--- config.mk ---
export PLATFORM = asap7
export DESIGN_NAME = mem_port_arbiter
export DESIGN_NICKNAME = d
export VERILOG_FILES = /design/src/rtl/mem_port_arbiter.sv
export SDC_FILE = /design/constraint.sdc
export NUM_CORES = 1
export LEC_CHECK = 0
export ABC_AREA = 1
export BUFFER_PORTS_ARGS = -buffer_cell BUFx2_ASAP7_75t_R
export CORE_ASPECT_RATIO = 0.5
export CORE_UTILIZATION = 39
export CORNER = TC
export CTS_CLUSTER_SIZE = 30
export DETAILED_ROUTE_END_ITERATION = 8
export HOLD_SLACK_MARGIN = 8.0
export PLACE_DENSITY = 0.81
export SYNTH_ARGS = -nofsm -noshare
export SYNTH_HDL_FRONTEND = slang
export SYNTH_SLANG_ARGS = --single-unit
--- constraint.sdc ---
# times in ps, capacitances in fF
create_clock -name clock -period 240 [get_ports clock]
set_input_delay 12 -clock clock [delete_from_list [all_inputs] [get_ports clock]]
set_output_delay 12 -clock clock [all_outputs]
set_load 1 [all_outputs]
--- src/rtl/mem_port_arbiter.sv ---
// Single-port memory arbiter between instruction fetch and data access, with a
// HALT/RUN/DRAIN run-control FSM and a fairness limit on back-to-back data grants.
module mem_port_arbiter #(
   parameter int FAIR_LIMIT = 4
) (
   input  logic        clock,
   input  logic        reset,
   input  logic        exec,
   input  logic        halt_req,
   input  logic        if_req,
   input  logic [11:0] if_addr,
   output logic        if_gnt,
   output logic        if_rvalid,
   output logic [15:0] if_rdata,
   input  logic        d_req,
   input  logic        d_we,
   input  logic [11:0] d_addr,
   input  logic [15:0] d_wdata,
   output logic        d_gnt,
   output logic        d_rvalid,
   output logic [15:0] d_rdata,
   output logic [11:0] m_addr,
   output logic [15:0] m_data,
   output logic        m_rw,
   input  logic [15:0] m_q,
   output logic        run,
   output logic        stall
);

   localparam int CW = $clog2(FAIR_LIMIT + 1);

   typedef enum logic [1:0] {HALT, RUN, DRAIN} state_t;

   state_t          r_state;
   state_t          w_nextState;
   logic [CW-1:0]   r_fairCnt;
   logic [CW-1:0]   w_fairNext;
   logic            r_tagIf;
   logic            r_tagD;
   logic            w_fairHit;
   logic            w_run;

   assign w_run     = (r_state == RUN);
   assign w_fairHit = (r_fairCnt == CW'(FAIR_LIMIT));

   // State register; reset parks the processor in HALT until exec arrives.
   always_ff @(posedge clock or posedge reset) begin
      if (reset) begin
         r_state <= HALT;
      end else begin
         r_state <= w_nextState;
      end
   end

   // DRAIN is a fixed one-cycle landing slot for a read granted in the last RUN cycle.
   always_comb begin
      w_nextState = r_state;
      case (r_state)
         HALT:    if (exec) w_nextState = RUN;
         RUN:     if (exec || halt_req) w_nextState = DRAIN;
         DRAIN:   w_nextState = HALT;
         default: w_nextState = HALT;
      endcase
   end

   // Data normally wins; the fetch takes over once data has starved it FAIR_LIMIT times.
   always_comb begin
      if_gnt = 1'b0;
      d_gnt  = 1'b0;
      m_addr = '0;
      m_data = '0;
      m_rw   = 1'b0;
      if (w_run) begin
         if (if_req && (!d_req || w_fairHit)) begin
            if_gnt = 1'b1;
            m_addr = if_addr;
         end else if (d_req) begin
            d_gnt  = 1'b1;
            m_addr = d_addr;
            m_data = d_wdata;
            m_rw   = d_we;
         end
      end
   end

   // A streak only continues while data is granted over a waiting fetch.
   always_comb begin
      w_fairNext = '0;
      if (d_gnt && if_req) begin
         w_fairNext = w_fairHit ? r_fairCnt : r_fairCnt + CW'(1);
      end
   end

   // Fairness counter and read tags; the tags mark which requester owns m_q next cycle.
   always_ff @(posedge clock or posedge reset) begin
      if (reset) begin
         r_fairCnt <= '0;
         r_tagIf   <= 1'b0;
         r_tagD    <= 1'b0;
      end else begin
         r_fairCnt <= w_fairNext;
         r_tagIf   <= if_gnt;
         r_tagD    <= d_gnt && !d_we;
      end
   end

   assign if_rvalid = r_tagIf;
   assign d_rvalid  = r_tagD;
   assign if_rdata  = r_tagIf ? m_q : 16'h0000;
   assign d_rdata   = r_tagD  ? m_q : 16'h0000;
   assign run       = w_run;
   assign stall     = w_run ? (if_req && !if_gnt) : 1'b1;

endmodule

# Word level (Yosys, flattened, before mapping)
# Index checks and enable logic that the tools add are counted.
[totals] ff_bits=7 in_bits=63 out_inout_bits=67 word_cells=43
[op_classes] add_sub_neg=1 eq_ne=5 n_mux=22 n_reduce_logical=11
[op_table] op="2-to-1 mux 16 bit" count=5
[op_table] op="2-to-1 mux 12 bit" count=3
[op_table] op="2-to-1 mux 1 bit" count=9
[op_table] op="2-to-1 mux 3 bit" count=2
[op_table] op="logical AND 1 bit" count=4
[op_table] op="2-to-1 mux 2 bit" count=2
[op_table] op="!= test 2 bit (second input constant)" count=2
[op_table] op="one-hot mux 2 bit (2 select lines)" count=1
[op_table] op="adder 3 x 1 -> 3 bit (second input constant)" count=1
[op_table] op="== test 3 bit (second input constant)" count=1
[op_table] op="logical NOT 1 bit" count=3
[op_table] op="== test 2 x 1 -> 1 bit (second input constant)" count=1
[op_table] op="logical NOT 2 bit" count=1
[op_table] op="logical OR 1 bit" count=2
[op_table] op="!= test 2 x 1 -> 1 bit (second input constant)" count=1
[op_table] op="AND reduction 2 bit" count=1

# Longest topological paths before layout
# Gate-level depths: netlist of the first run.
[logic_depth] word_depth=8 ltp_mapped=5 ltp_nobuf=4

# Worst setup path before layout of the first run
# Ideal clock, no wire load.
[synth_timing] path_kind="reg2reg" start="reg r_fairCnt[0]" end="reg r_fairCnt[0]" setup_ps=22.1 arrival_time_ps=197.3 t_required_ps=217.9 setup_slack_ps=20.6 stages_incl_launch_ff=5 n_path_buf=1 synth_period_minus_slack_ps=219.4 path_cell_list="DFFASRHQNx1 AND2x2 AOI21x1 BUFx6f AND4x2"
[synth_via] elab_chain_len=7 elab_cells_between_ends=10 cone_classes="add/sub (1); eq/ne (2); mux (4); reduce/logical (3)"
[synth_rtl] item="from (decl)" line_no="36" text="logic [CW-1:0] r_fairCnt;"
[synth_rtl] item="from (signal assigned)" line_no="101" text="r_fairCnt <= w_fairNext;"
[synth_rtl] item="== test 3 bit" line_no="44" text="assign w_fairHit = (r_fairCnt == CW'(FAIR_LIMIT));"
[synth_rtl] item="logical OR 1 bit" line_no="74" text="if (if_req && (!d_req || w_fairHit)) begin"
[synth_rtl] item="logical AND 1 bit" line_no="74"
[synth_rtl] item="2-to-1 mux 1 bit" line_no="74"
[synth_rtl] item="2-to-1 mux 1 bit" line_no="73" text="if (w_run) begin"
[synth_rtl] item="logical AND 1 bit" line_no="89" text="if (d_gnt && if_req) begin"
[synth_rtl] item="2-to-1 mux 3 bit *" line_no="89"
[synth_rtl] item="via w_fairNext[0]" line_no="37" text="logic [CW-1:0] w_fairNext;"
# The timed path passes the listed nets; every way through them passes the cells marked *. The select of a mux whose other input is x is not followed.
# A chain may end at the register's enable or synchronous reset.

# Worst setup path in the final report of the first run
[layout_timing] start="reg r_fairCnt[0]" end="out m_addr[9]"
[layout_via] elab_chain_len=5
[layout_rtl] item="== test 3 bit" line_no="44"
[layout_rtl] item="logical OR 1 bit" line_no="74"
[layout_rtl] item="logical AND 1 bit" line_no="74"
[layout_rtl] item="2-to-1 mux 12 bit" line_no="74"
[layout_rtl] item="2-to-1 mux 12 bit" line_no="73"
[layout_rtl] item="to (decl)" line_no="22" text="output logic [11:0] m_addr,"
# No other way between the ends.

==> run_results.csv, run 1 <==
group,metric,value,unit
run_status,outcome,"complete, but fails checks",
run_status,violations,"setup timing",
die,die_w,11.4,microns
global_routing,grt_max_degree,21,
setup_path,r2r_slack,35,ps
setup_path,critical_path.startpoint_type,"flop",
global_routing,gr-total-overflow,0,
setup_path,arrival,244,ps
clock_network,clkTransAtPathRegs,14,ps
power,p_total,0.000277,W
sta,rsz0062_at_grt,"true",
sta,finalHoldViolations,0,
clock_network,insertion_delay,37,ps
place,dp_slack,17.4,ps
logic_synthesis,synth.most_common_cell,"NOR2x1",
logic_synthesis,yosys-top-cells-count,"NOR2x1 (38), INVx1 (24), AND3x1 (19), AND2x2 (14)",
setup_path,r2r-start,"r_fairCnt[0]",
logic_synthesis,synth_top_area_share,19.1,%
logic_synthesis,synth-seq-area-share,15.3,%
worst_hold_path,hp-class,"input pin to flop",
logic_synthesis,synth_top_area_cell,"NOR2x1",
sta,slew_violations,0,
setup_path,required,228,ps
final_layout,num_antenna_cells,0,
sta,max_freq,3910,MHz
power,p_leak,28.0,nW
sta,min_period,256,ps
final_layout,final_cell_area,29.3,sq um
final_layout,final_layout_size_suffix_gt1_share,55.8,%
die,die-area,76.8,sq um
logic_synthesis,syn_inst,167,
final_layout,stdcell_count,344,
clock_network,cts_sinks,7,
clock_network,cts-root-buf,"BUFx2",
global_routing,grt_pass1_vias,2005,
die,core_area,43.1,sq um
place,dp.cells,328,
die,io_pins,130,
setup_path,r2r_cells,5,
sta,finalCritPeriodShare,107,%
setup_path,setup.worst_path.start,"r_fairCnt[0]",
logic_synthesis,synth-main-ff-cell,"DFFASRHQNx1",
clock_network,cts_buffers,3,
setup_path,critPathKind,"flop to output pin",
job,cap_violations,0,
power,power_density,9430,nW/um^2
place,dpl_cell_area,27.4,sq um
drt,first_pass_iters,4,
drt,drc,0,
logic_synthesis,ys_types,20,
drt,drtIter0Drc,30,
setup_path,endpoint,"m_addr[9]",
final_layout,syn2layout_area_growth,68.8,%
sta,relSlewSlack,55.5,%
logic_synthesis,synth.cell_area,17.4,sq um
clock_network,htreeDepth,1,
die,rows,17,
logic_synthesis,synth.area.top_cells,"NOR2x1 (19%), DFFASRHQNx1 (15%), NAND3x1 (12%)",
sta,skew,2.17,ps
drt,ant_nets,0,
setup_path,worst_r2r_endpoint,"d_rvalid",
drt,vias,2041,
place,place.gp.congestion,0.552,
sta,worstMarginPinSlew,143,ps
logic_synthesis,synth_async_sr_flop_share,100,%
final_layout,fin_util,68.0,%
global_routing,global_route.usage.total,8.67,%
global_routing,grt_pass1_wl,873,microns
die,die_y,6.72,microns
power,ir_worst_vdd,4.95,mV
clock_network,cts_buffer_depth,2,
final_layout,fill_cells,214,
sta,finalWorstSetupSlack,-15.8,ps
place,dpl.hpwl,472,microns
clock_network,cts_tree,"done",
drt,routedWlPerCell,1.63,microns
final_layout,nNetsFinal,374,
drt,viasPerCell,5.93,
logic_synthesis,ys_seq_elements,7,
final_layout,register_area,2.65,sq um
logic_synthesis,avgSynthCellArea,0.104,sq um
place,numPortBuffers,129,
drt,drt-total-wl,560,microns
sta,setup_viol,32,
setup_path,critPathMaxFanout,7,
die,initial_utilization,40.3,%
setup_path,critPathCaptureType,"output pin",
final_layout,multi_input_area,12.3,sq um
logic_synthesis,yosys_warnings,1,
==> per-stage QoR <==
stage               hold WS (ps)  TNS [ps]
floorplan                   5.58         0
global placement            24.9         0
detailed placement          25.7         0
CTS                         8.47      -362
global route                8.23      -673
finish                      9.51      -404
==> cells by family (layout without fill, tap and decap cells) <==
logic type | Yosys count | after routing | synth area share, %
AOI/OAI and AO/OA | 29 | 29 | 19.1
buffers and inverters | 40 | 177 | 13.6
xor gates and xnor gates | 1 | 1 | 0.924
and+or+nand+nor | 89 | 89 | 50.8
other | 1 | 7 | 0.252
DFF | 7 | 7 | 15.3
==> worst max-delay path, cell delays in order (launching register included) <==
cell         delay (ps)
DFFASRHQNx1          70
AND2x2               32
AOI21x1              25
BUFx6f               29
OAI21x1              12
AOI21x1              16
BUFx3                21
==> timing repair <==
action                                  4_1_cts  5_1_grt
setup buffers                                 3        2
gates resized for setup                      38        1
endpoints found under the setup margin       32       32
hold buffers                                  6        0
gates cloned                                  1        0
pin swaps                                    26        3
hold endpoints to repair                      9        0
==> metal layers <==
layer | GRT usage [%] | wire length [microns]
M5 | 5.43 | 66
M2 | 16.3 | 179
M7 | 0 | 0
M6 | 0 | 0
M4 | 4.36 | 68
M3 | 16.8 | 244
==> sequential cells by signal, summed over array words and instances, names as in the netlist <==
| name | cells |
|---|---|
| d_rvalid | 1 |
| if_rvalid | 1 |
| r_fairCnt | 3 |
| r_state | 2 |
==> where the power goes <==
| group | total [W] | internal [W] | switching, W | leakage [nW] |
|---|---|---|---|---|
| clock | 0.0000290 | 0.0000167 | 0.0000123 | 0.273 |
| sequential | 0.0000391 | 0.0000340 | 0.00000506 | 1.05 |
| combinational | 0.000208 | 0.000103 | 0.000106 | 26.7 |
==> cell usage in the layout (no fill, tap or decap), types with 4 or more instances in the layout <==
master       instances
BUFx2              109
BUFx3               39
NOR2x1              38
INVx1               24
AND3x1              19
AND2x2              14
OAI21x1             13
AOI21x1             13
NAND3x1             13
DFFASRHQNx1          7
TIEHIx1              7
BUFx6f               4
==> area by class of cell <==
type                       count  share of cell area, %
inverter                      25                   3.83
tie                            7                   1.04
timing repair buffer         148                   39.7
sequential                     7                   9.05
multi-input combinational    119                   42.0
clock buffer                   4                  0.995
tap                           34                   3.38
==> worst min path at each step <==
stage | endpoint | slack, ps | startpoint | cells after the start
finish | r_fairCnt[0] | 10 | if_req | 2
global placement | r_state[0] | 25 | reset | 2
global route | r_fairCnt[0] | 8 | if_req | 2
CTS | r_fairCnt[0] | 8 | if_req | 2
floorplan | d_rvalid | 6 | reset | 1
detailed placement | if_rvalid | 26 | reset | 2
Note: power is estimated with default switching activity, not from simulation.
==> run 2, diff against run 1 <==
--- a/config.mk
+++ b/config.mk
@@ -7,13 +7,17 @@
 export LEC_CHECK = 0
 export ABC_AREA = 1
 export BUFFER_PORTS_ARGS = -buffer_cell BUFx2_ASAP7_75t_R
+export CELL_PAD_IN_SITES_DETAIL_PLACEMENT = 1
+export CELL_PAD_IN_SITES_GLOBAL_PLACEMENT = 1
 export CORE_ASPECT_RATIO = 0.5
-export CORE_UTILIZATION = 39
+export CORE_MARGIN = 2
+export CORE_UTILIZATION = 26
 export CORNER = TC
 export CTS_CLUSTER_SIZE = 30
 export DETAILED_ROUTE_END_ITERATION = 8
 export HOLD_SLACK_MARGIN = 8.0
-export PLACE_DENSITY = 0.81
+export MAX_ROUTING_LAYER = M5
+export PLACE_DENSITY = 0.82
 export SYNTH_ARGS = -nofsm -noshare
 export SYNTH_HDL_FRONTEND = slang
 export SYNTH_SLANG_ARGS = --single-unit
==> run 2 against run 1 <==
The run still ends with setup timing unresolved; die area is 98% higher; via count hardly changed; hold slack better by 2.1 ps; cell count is 2.3% higher; power is 5.5% higher; sequential share of layout area is 0.12 points lower; global-route usage is 0.94 points lower; flip-flop and latch count stayed put; maximum frequency is 2.4% lower; final area is 1.3% higher.
==> run_results.csv, run 2 (same netlist as run 1, synthesis figures left out) <==
group,metric,value,unit
drt,drtIter0Drc,44,
die,die_y,9.78,microns
place,numPortBuffers,129,
power,p_leak,28.2,nW
drt,routedWlPerCell,2.16,microns
sta,relSlewSlack,54.6,%
sta,finalCritPeriodShare,109,%
drt,drt-total-wl,761,microns
sta,finalHoldViolations,0,
clock_network,cts_buffer_depth,2,
clock_network,cts_sinks,7,
setup_path,critPathMaxFanout,20,
sta,worstMarginPinSlew,145,ps
clock_network,clkTransAtPathRegs,13,ps
drt,viasPerCell,5.79,
sta,rsz0062_at_grt,"true",
sta,finalWorstSetupSlack,-22.1,ps
drt,vias,2039,
sta,timing.hold.ws,11.6,ps
setup_path,critPathCaptureType,"output pin",
final_layout,top_regs,"r_fairCnt: 3 flops, r_state: 2 flops",
drt,drc,0,
sta,min_period,262,ps
sta,setup_viol,32,
sta,max_freq,3820,MHz
die,core_area,62.1,sq um
global_routing,gr-total-overflow,0,
clock_network,insertion_delay,46,ps
die,io_pins,130,
final_layout,num_antenna_cells,0,
die,initial_utilization,28.0,%
power,p_total,0.000292,W
power,ir_worst_vdd,3.36,mV
die,die_w,15.6,microns
setup_path,critical_path.startpoint_type,"flop",
sta,skew,1.25,ps
die,die-area,152,sq um
place,dp_slack,9.01,ps
final_layout,final_cell_mix,"BUFx2 (106), BUFx3 (42), NOR2x1 (38)",
final_layout,syn2layout_area_growth,71.1,%
worst_hold_path,hp-class,"input pin to asynchronous set/reset pin",
final_layout,final_layout_size_suffix_gt1_share,56.1,%
clock_network,cts_buffers,3,
final_layout,top_register,"r_fairCnt",
global_routing,grt_pass1_wl,1150,microns
job,cap_violations,0,
setup_path,critPathKind,"flop to output pin",
place,dpl.hpwl,662,microns
drt,ant_nets,0,
global_routing,global_route.usage.total,7.73,%
final_layout,layout_commonest_cell,"BUFx2",
sta,slew_violations,0,
power,power_density,9820,nW/um^2
clock_network,htreeDepth,1,
setup_path,arrival,250,ps
final_layout,nNetsFinal,376,
sta,fin_tns_setup,-602,ps
global_routing,grt_pass1_vias,2071,
run_status,violations,"setup timing",
drt,first_pass_iters,2,
clock_network,cts_tree,"done",
place,dpl_cell_area,27.8,sq um
run_status,outcome,"complete, but fails checks",
final_layout,largest_register_ffs,3,
die,rows,20,
setup_path,required,228,ps
final_layout,fill_cells,483,
clock_network,cts-root-buf,"BUFx4",
global_routing,grt_max_degree,21,
final_layout,final_cell_area,29.7,sq um
place,place.gp.congestion,0.584,
==> run 2: cell count changes in the layout (fill, tap and decap cells not counted), sizes merged <==
cell  previous run  this run
BUF            152       154
==> run 2: path summary, 6_finish.rpt <==
path	from	end	slack, ps	cells after the start
setup reg to reg	r_fairCnt[0]	r_fairCnt[0]	11	6
max in group asynchronous	reset	r_state[1]	214	4
hold reg to reg	r_state[0]	r_state[0]	72	1
min in group clock	if_req	r_fairCnt[0]	12	2
setup / recovery	r_fairCnt[0]	m_data[14]	-22	6
hold / removal	reset	r_state[0]	12	4
==> run 2: metrics by stage <==
stage / util [%] / std cells
final: 47.8 / 352
after global routing: 47.8 / 352
after CTS: 47.5 / 350
after detailed placement: 44.7 / 335
after global placement: 44.7 / 335
after floorplan: - / 173
==> run 2: worst max-delay path, stage by stage (launching register included) <==
cell and delay [ps]:
DFFASRHQNx1 67, NAND2x1 23, OAI21x1 17, NAND2x1 18, BUFx6f 29, AND3x1 28, BUFx3 18
==> run 2: power breakdown <==
part / leakage [nW] / internal, W / switching [W]
clock: 0.426 / 0.0000263 / 0.0000128
combinational: 26.7 / 0.000104 / 0.000109
sequential: 1.05 / 0.0000340 / 0.00000486
total: 28.2 / 0.000165 / 0.000127
==> run 2: timing repair <==
item                       in CTS  in global routing
pin swaps                      24                  3
hold endpoints to repair       10                  0
hold buffers                    7                  0
cloned                          1                  0
setup endpoints to repair      32                 32
setup buffers                   3                  2
resized for setup              36                  1
==> run 2: layout make-up <==
cell class	count	area (sq um)	share of cell area, %
tie	7	0.306	1.03
clock buffer	4	0.379	1.28
sequential	7	2.65	8.93
tap	40	1.17	3.93
inverter	25	1.14	3.83
timing repair buffer	150	11.8	39.6
multi-input combinational	119	12.3	41.4
==> run 2: layer usage <==
metal	wire length, microns	GRT usage, %	share of wire [%]
M3	350	12.0	46
M6	0	-	0
M5	109	4.91	14
M7	0	-	0
M2	231	9.91	30
M4	70	2.38	9.2
==> run 3, diff against run 2 <==
--- a/config.mk
+++ b/config.mk
@@ -17,7 +17,7 @@
 export DETAILED_ROUTE_END_ITERATION = 8
 export HOLD_SLACK_MARGIN = 8.0
 export MAX_ROUTING_LAYER = M5
-export PLACE_DENSITY = 0.82
+export PLACE_DENSITY_LB_ADDON = 0.12
 export SYNTH_ARGS = -nofsm -noshare
 export SYNTH_HDL_FRONTEND = slang
 export SYNTH_SLANG_ARGS = --single-unit
==> run 3 against run 2 <==
The flow still finishes with violations (setup timing); hold slack better by 0.41 ps; final area is 0.74% lower; non-clock buffer count is 2 lower; maximum frequency is 0.17% higher; largest cell class unchanged.
==> run_results.csv, run 3 (same netlist as run 1, synthesis figures left out) <==
group,metric,value,unit
sta,finalHoldViolations,0,
clock_network,clkTransAtPathRegs,13,ps
clock_network,cts_tree,"done",
drt,wl_m3,280,microns
clock_network,cts_buffer_depth,2,
setup_path,crit_chain,"NAND2x1 -> OAI21x1 -> NAND2x1 -> BUFx6f -> AND3x1 -> BUFx3",
final_layout,syn2layout_area_growth,69.9,%
setup_path,critPathSlowestCell,"DFFASRHQNx1",
final_layout,fill_cells,527,
drt,wirelength_m2,265,microns
clock_network,cts-root-buf,"BUFx4",
clock_network,cts_buffers,3,
job,cap_violations,0,
setup_path,critPathCaptureType,"output pin",
clock_network,insertion_delay,46,ps
final_layout,layout_commonest_cell,"BUFx2",
final_layout,top_regs,"r_fairCnt: 3 flops, r_state: 2 flops",
setup_path,setup.worst_path.start,"r_fairCnt[1]",
die,die-area,152,sq um
place,place.gp.congestion,0.606,
die,core_area,62.1,sq um
drt,viasPerCell,5.66,
place,dpl_cell_area,27.7,sq um
clock_network,cts_sinks,7,
global_routing,gr-total-overflow,0,
final_layout,nNetsFinal,374,
final_layout,num_antenna_cells,0,
drt,drc,0,
global_routing,global_route.usage.total,7.40,%
sta,relSlewSlack,55.9,%
run_status,violations,"setup timing",
global_routing,grt_pass1_vias,1977,
power,ir_worst_vdd,2.11,mV
sta,rsz0062_at_grt,"true",
drt,first_pass_iters,2,
sta,skew,1.89,ps
drt,routedWlPerCell,2.14,microns
clock_network,htreeDepth,1,
setup_path,r2r-start,"r_fairCnt[0]",
die,initial_utilization,28.0,%
setup_path,arrival,250,ps
drt,drt-total-wl,748,microns
die,die_y,9.78,microns
drt,m4_length,116,microns
power,power_density,9770,nW/um^2
sta,setup_viol,32,
sta,slew_violations,0,
sta,max_freq,3820,MHz
global_routing,grt_max_degree,21,
worst_hold_path,hp-class,"input pin to asynchronous set/reset pin",
run_status,outcome,"complete, but fails checks",
setup_path,required,228,ps
final_layout,fin_util,47.5,%
setup_path,critPathKind,"flop to output pin",
setup_path,critPathMaxFanout,20,
final_layout,final_cell_area,29.5,sq um
final_layout,largest_register_ffs,3,
drt,ant_nets,0,
setup_path,critical_path.startpoint_type,"flop",
drt,drtIter0Drc,34,
place,numPortBuffers,129,
place,dpl.hpwl,656,microns
final_layout,top_register,"r_fairCnt",
final_layout,final_cell_mix,"BUFx2 (113), NOR2x1 (38), BUFx3 (32)",
sta,worstMarginPinSlew,141,ps
setup_path,crit_top_cell,"NAND2x1",
drt,vias,1980,
die,io_pins,130,
sta,min_period,262,ps
global_routing,grt_pass1_wl,1100,microns
final_layout,final_layout_size_suffix_gt1_share,55.8,%
setup_path,cpPeakStageDelay,68,ps
die,rows,20,
power,p_leak,27.7,nW
die,die_w,15.6,microns
sta,finalCritPeriodShare,109,%
sta,finalWorstSetupSlack,-21.7,ps
run 3: cell count changes in the layout (fill, tap and decap cells not counted), sizes merged:
cell,change
BUF,-2
run 3: area by class of cell:
class / instances / area [sq um] / share of cell area (%)
tie: 7 / 0.306 / 1.04
multi-input combinational: 119 / 12.3 / 41.7
clock buffer: 4 / 0.379 / 1.29
tap: 40 / 1.17 / 3.95
inverter: 25 / 1.14 / 3.86
sequential: 7 / 2.65 / 9.00
timing repair buffer: 148 / 11.5 / 39.1
run 3: final timing paths:
| path | end | slack [ps] | depth (start not counted) |
|---|---|---|---|
| max | m_data[9] | -22 | 6 |
| min | r_fairCnt[1] | 12 | 4 |
| max reg2reg | r_fairCnt[2] | 25 | 6 |
| min reg2reg | r_state[0] | 71 | 1 |
| max in group asynchronous | r_fairCnt[2] | 212 | 4 |
| min in group clock | r_fairCnt[1] | 14 | 3 |
run 3: power by group:
part | switching (W) | total [W] | internal (W)
Combinational | 0.000108 | 0.000210 | 0.000102
Clock | 0.0000132 | 0.0000395 | 0.0000263
Sequential | 0.00000478 | 0.0000388 | 0.0000340
run 3: critical path, delay by kind of cell (launching register included):
family | cells | cell delay (ps)
compound gates | 1 | 17
simple gates | 3 | 69
buf+inv | 2 | 46
flops | 1 | 68
run 3: per-stage QoR:
| step | setup WS (ps) | instances | hold slack (ps) | power, W | TNS (ps) |
|---|---|---|---|---|---|
| after CTS | -24.3 | 349 | 12.5 | 0.000291 | -654 |
| after global routing | -31.8 | 350 | 13.9 | 0.000302 | -877 |
| after global placement | 18.9 | 335 | 27.4 | 0.000235 | 0 |
| after detailed placement | 15.2 | 335 | 27.2 | 0.000237 | 0 |
| final | -21.7 | 350 | 12.0 | 0.000288 | -592 |
| after floorplan | 20.6 | 173 | 5.58 | 0.000165 | 0 |
run 3: metal layers:
metal	vias to the layer above	global-route usage (%)	share of wire, %
M4	71	4.12	16
M6	0	-	0
M2	954	10.9	35
M1	801	-	-
M7	-	-	0
M5	0	3.89	11
M3	154	9.41	37
run 3: what timing repair did:
item	CTS	global route
setup buffers	2	1
hold buffers	8	0
pin swaps	14	6
resized for setup	31	1
hold endpoints to repair	11	0
setup endpoints to repair	32	32
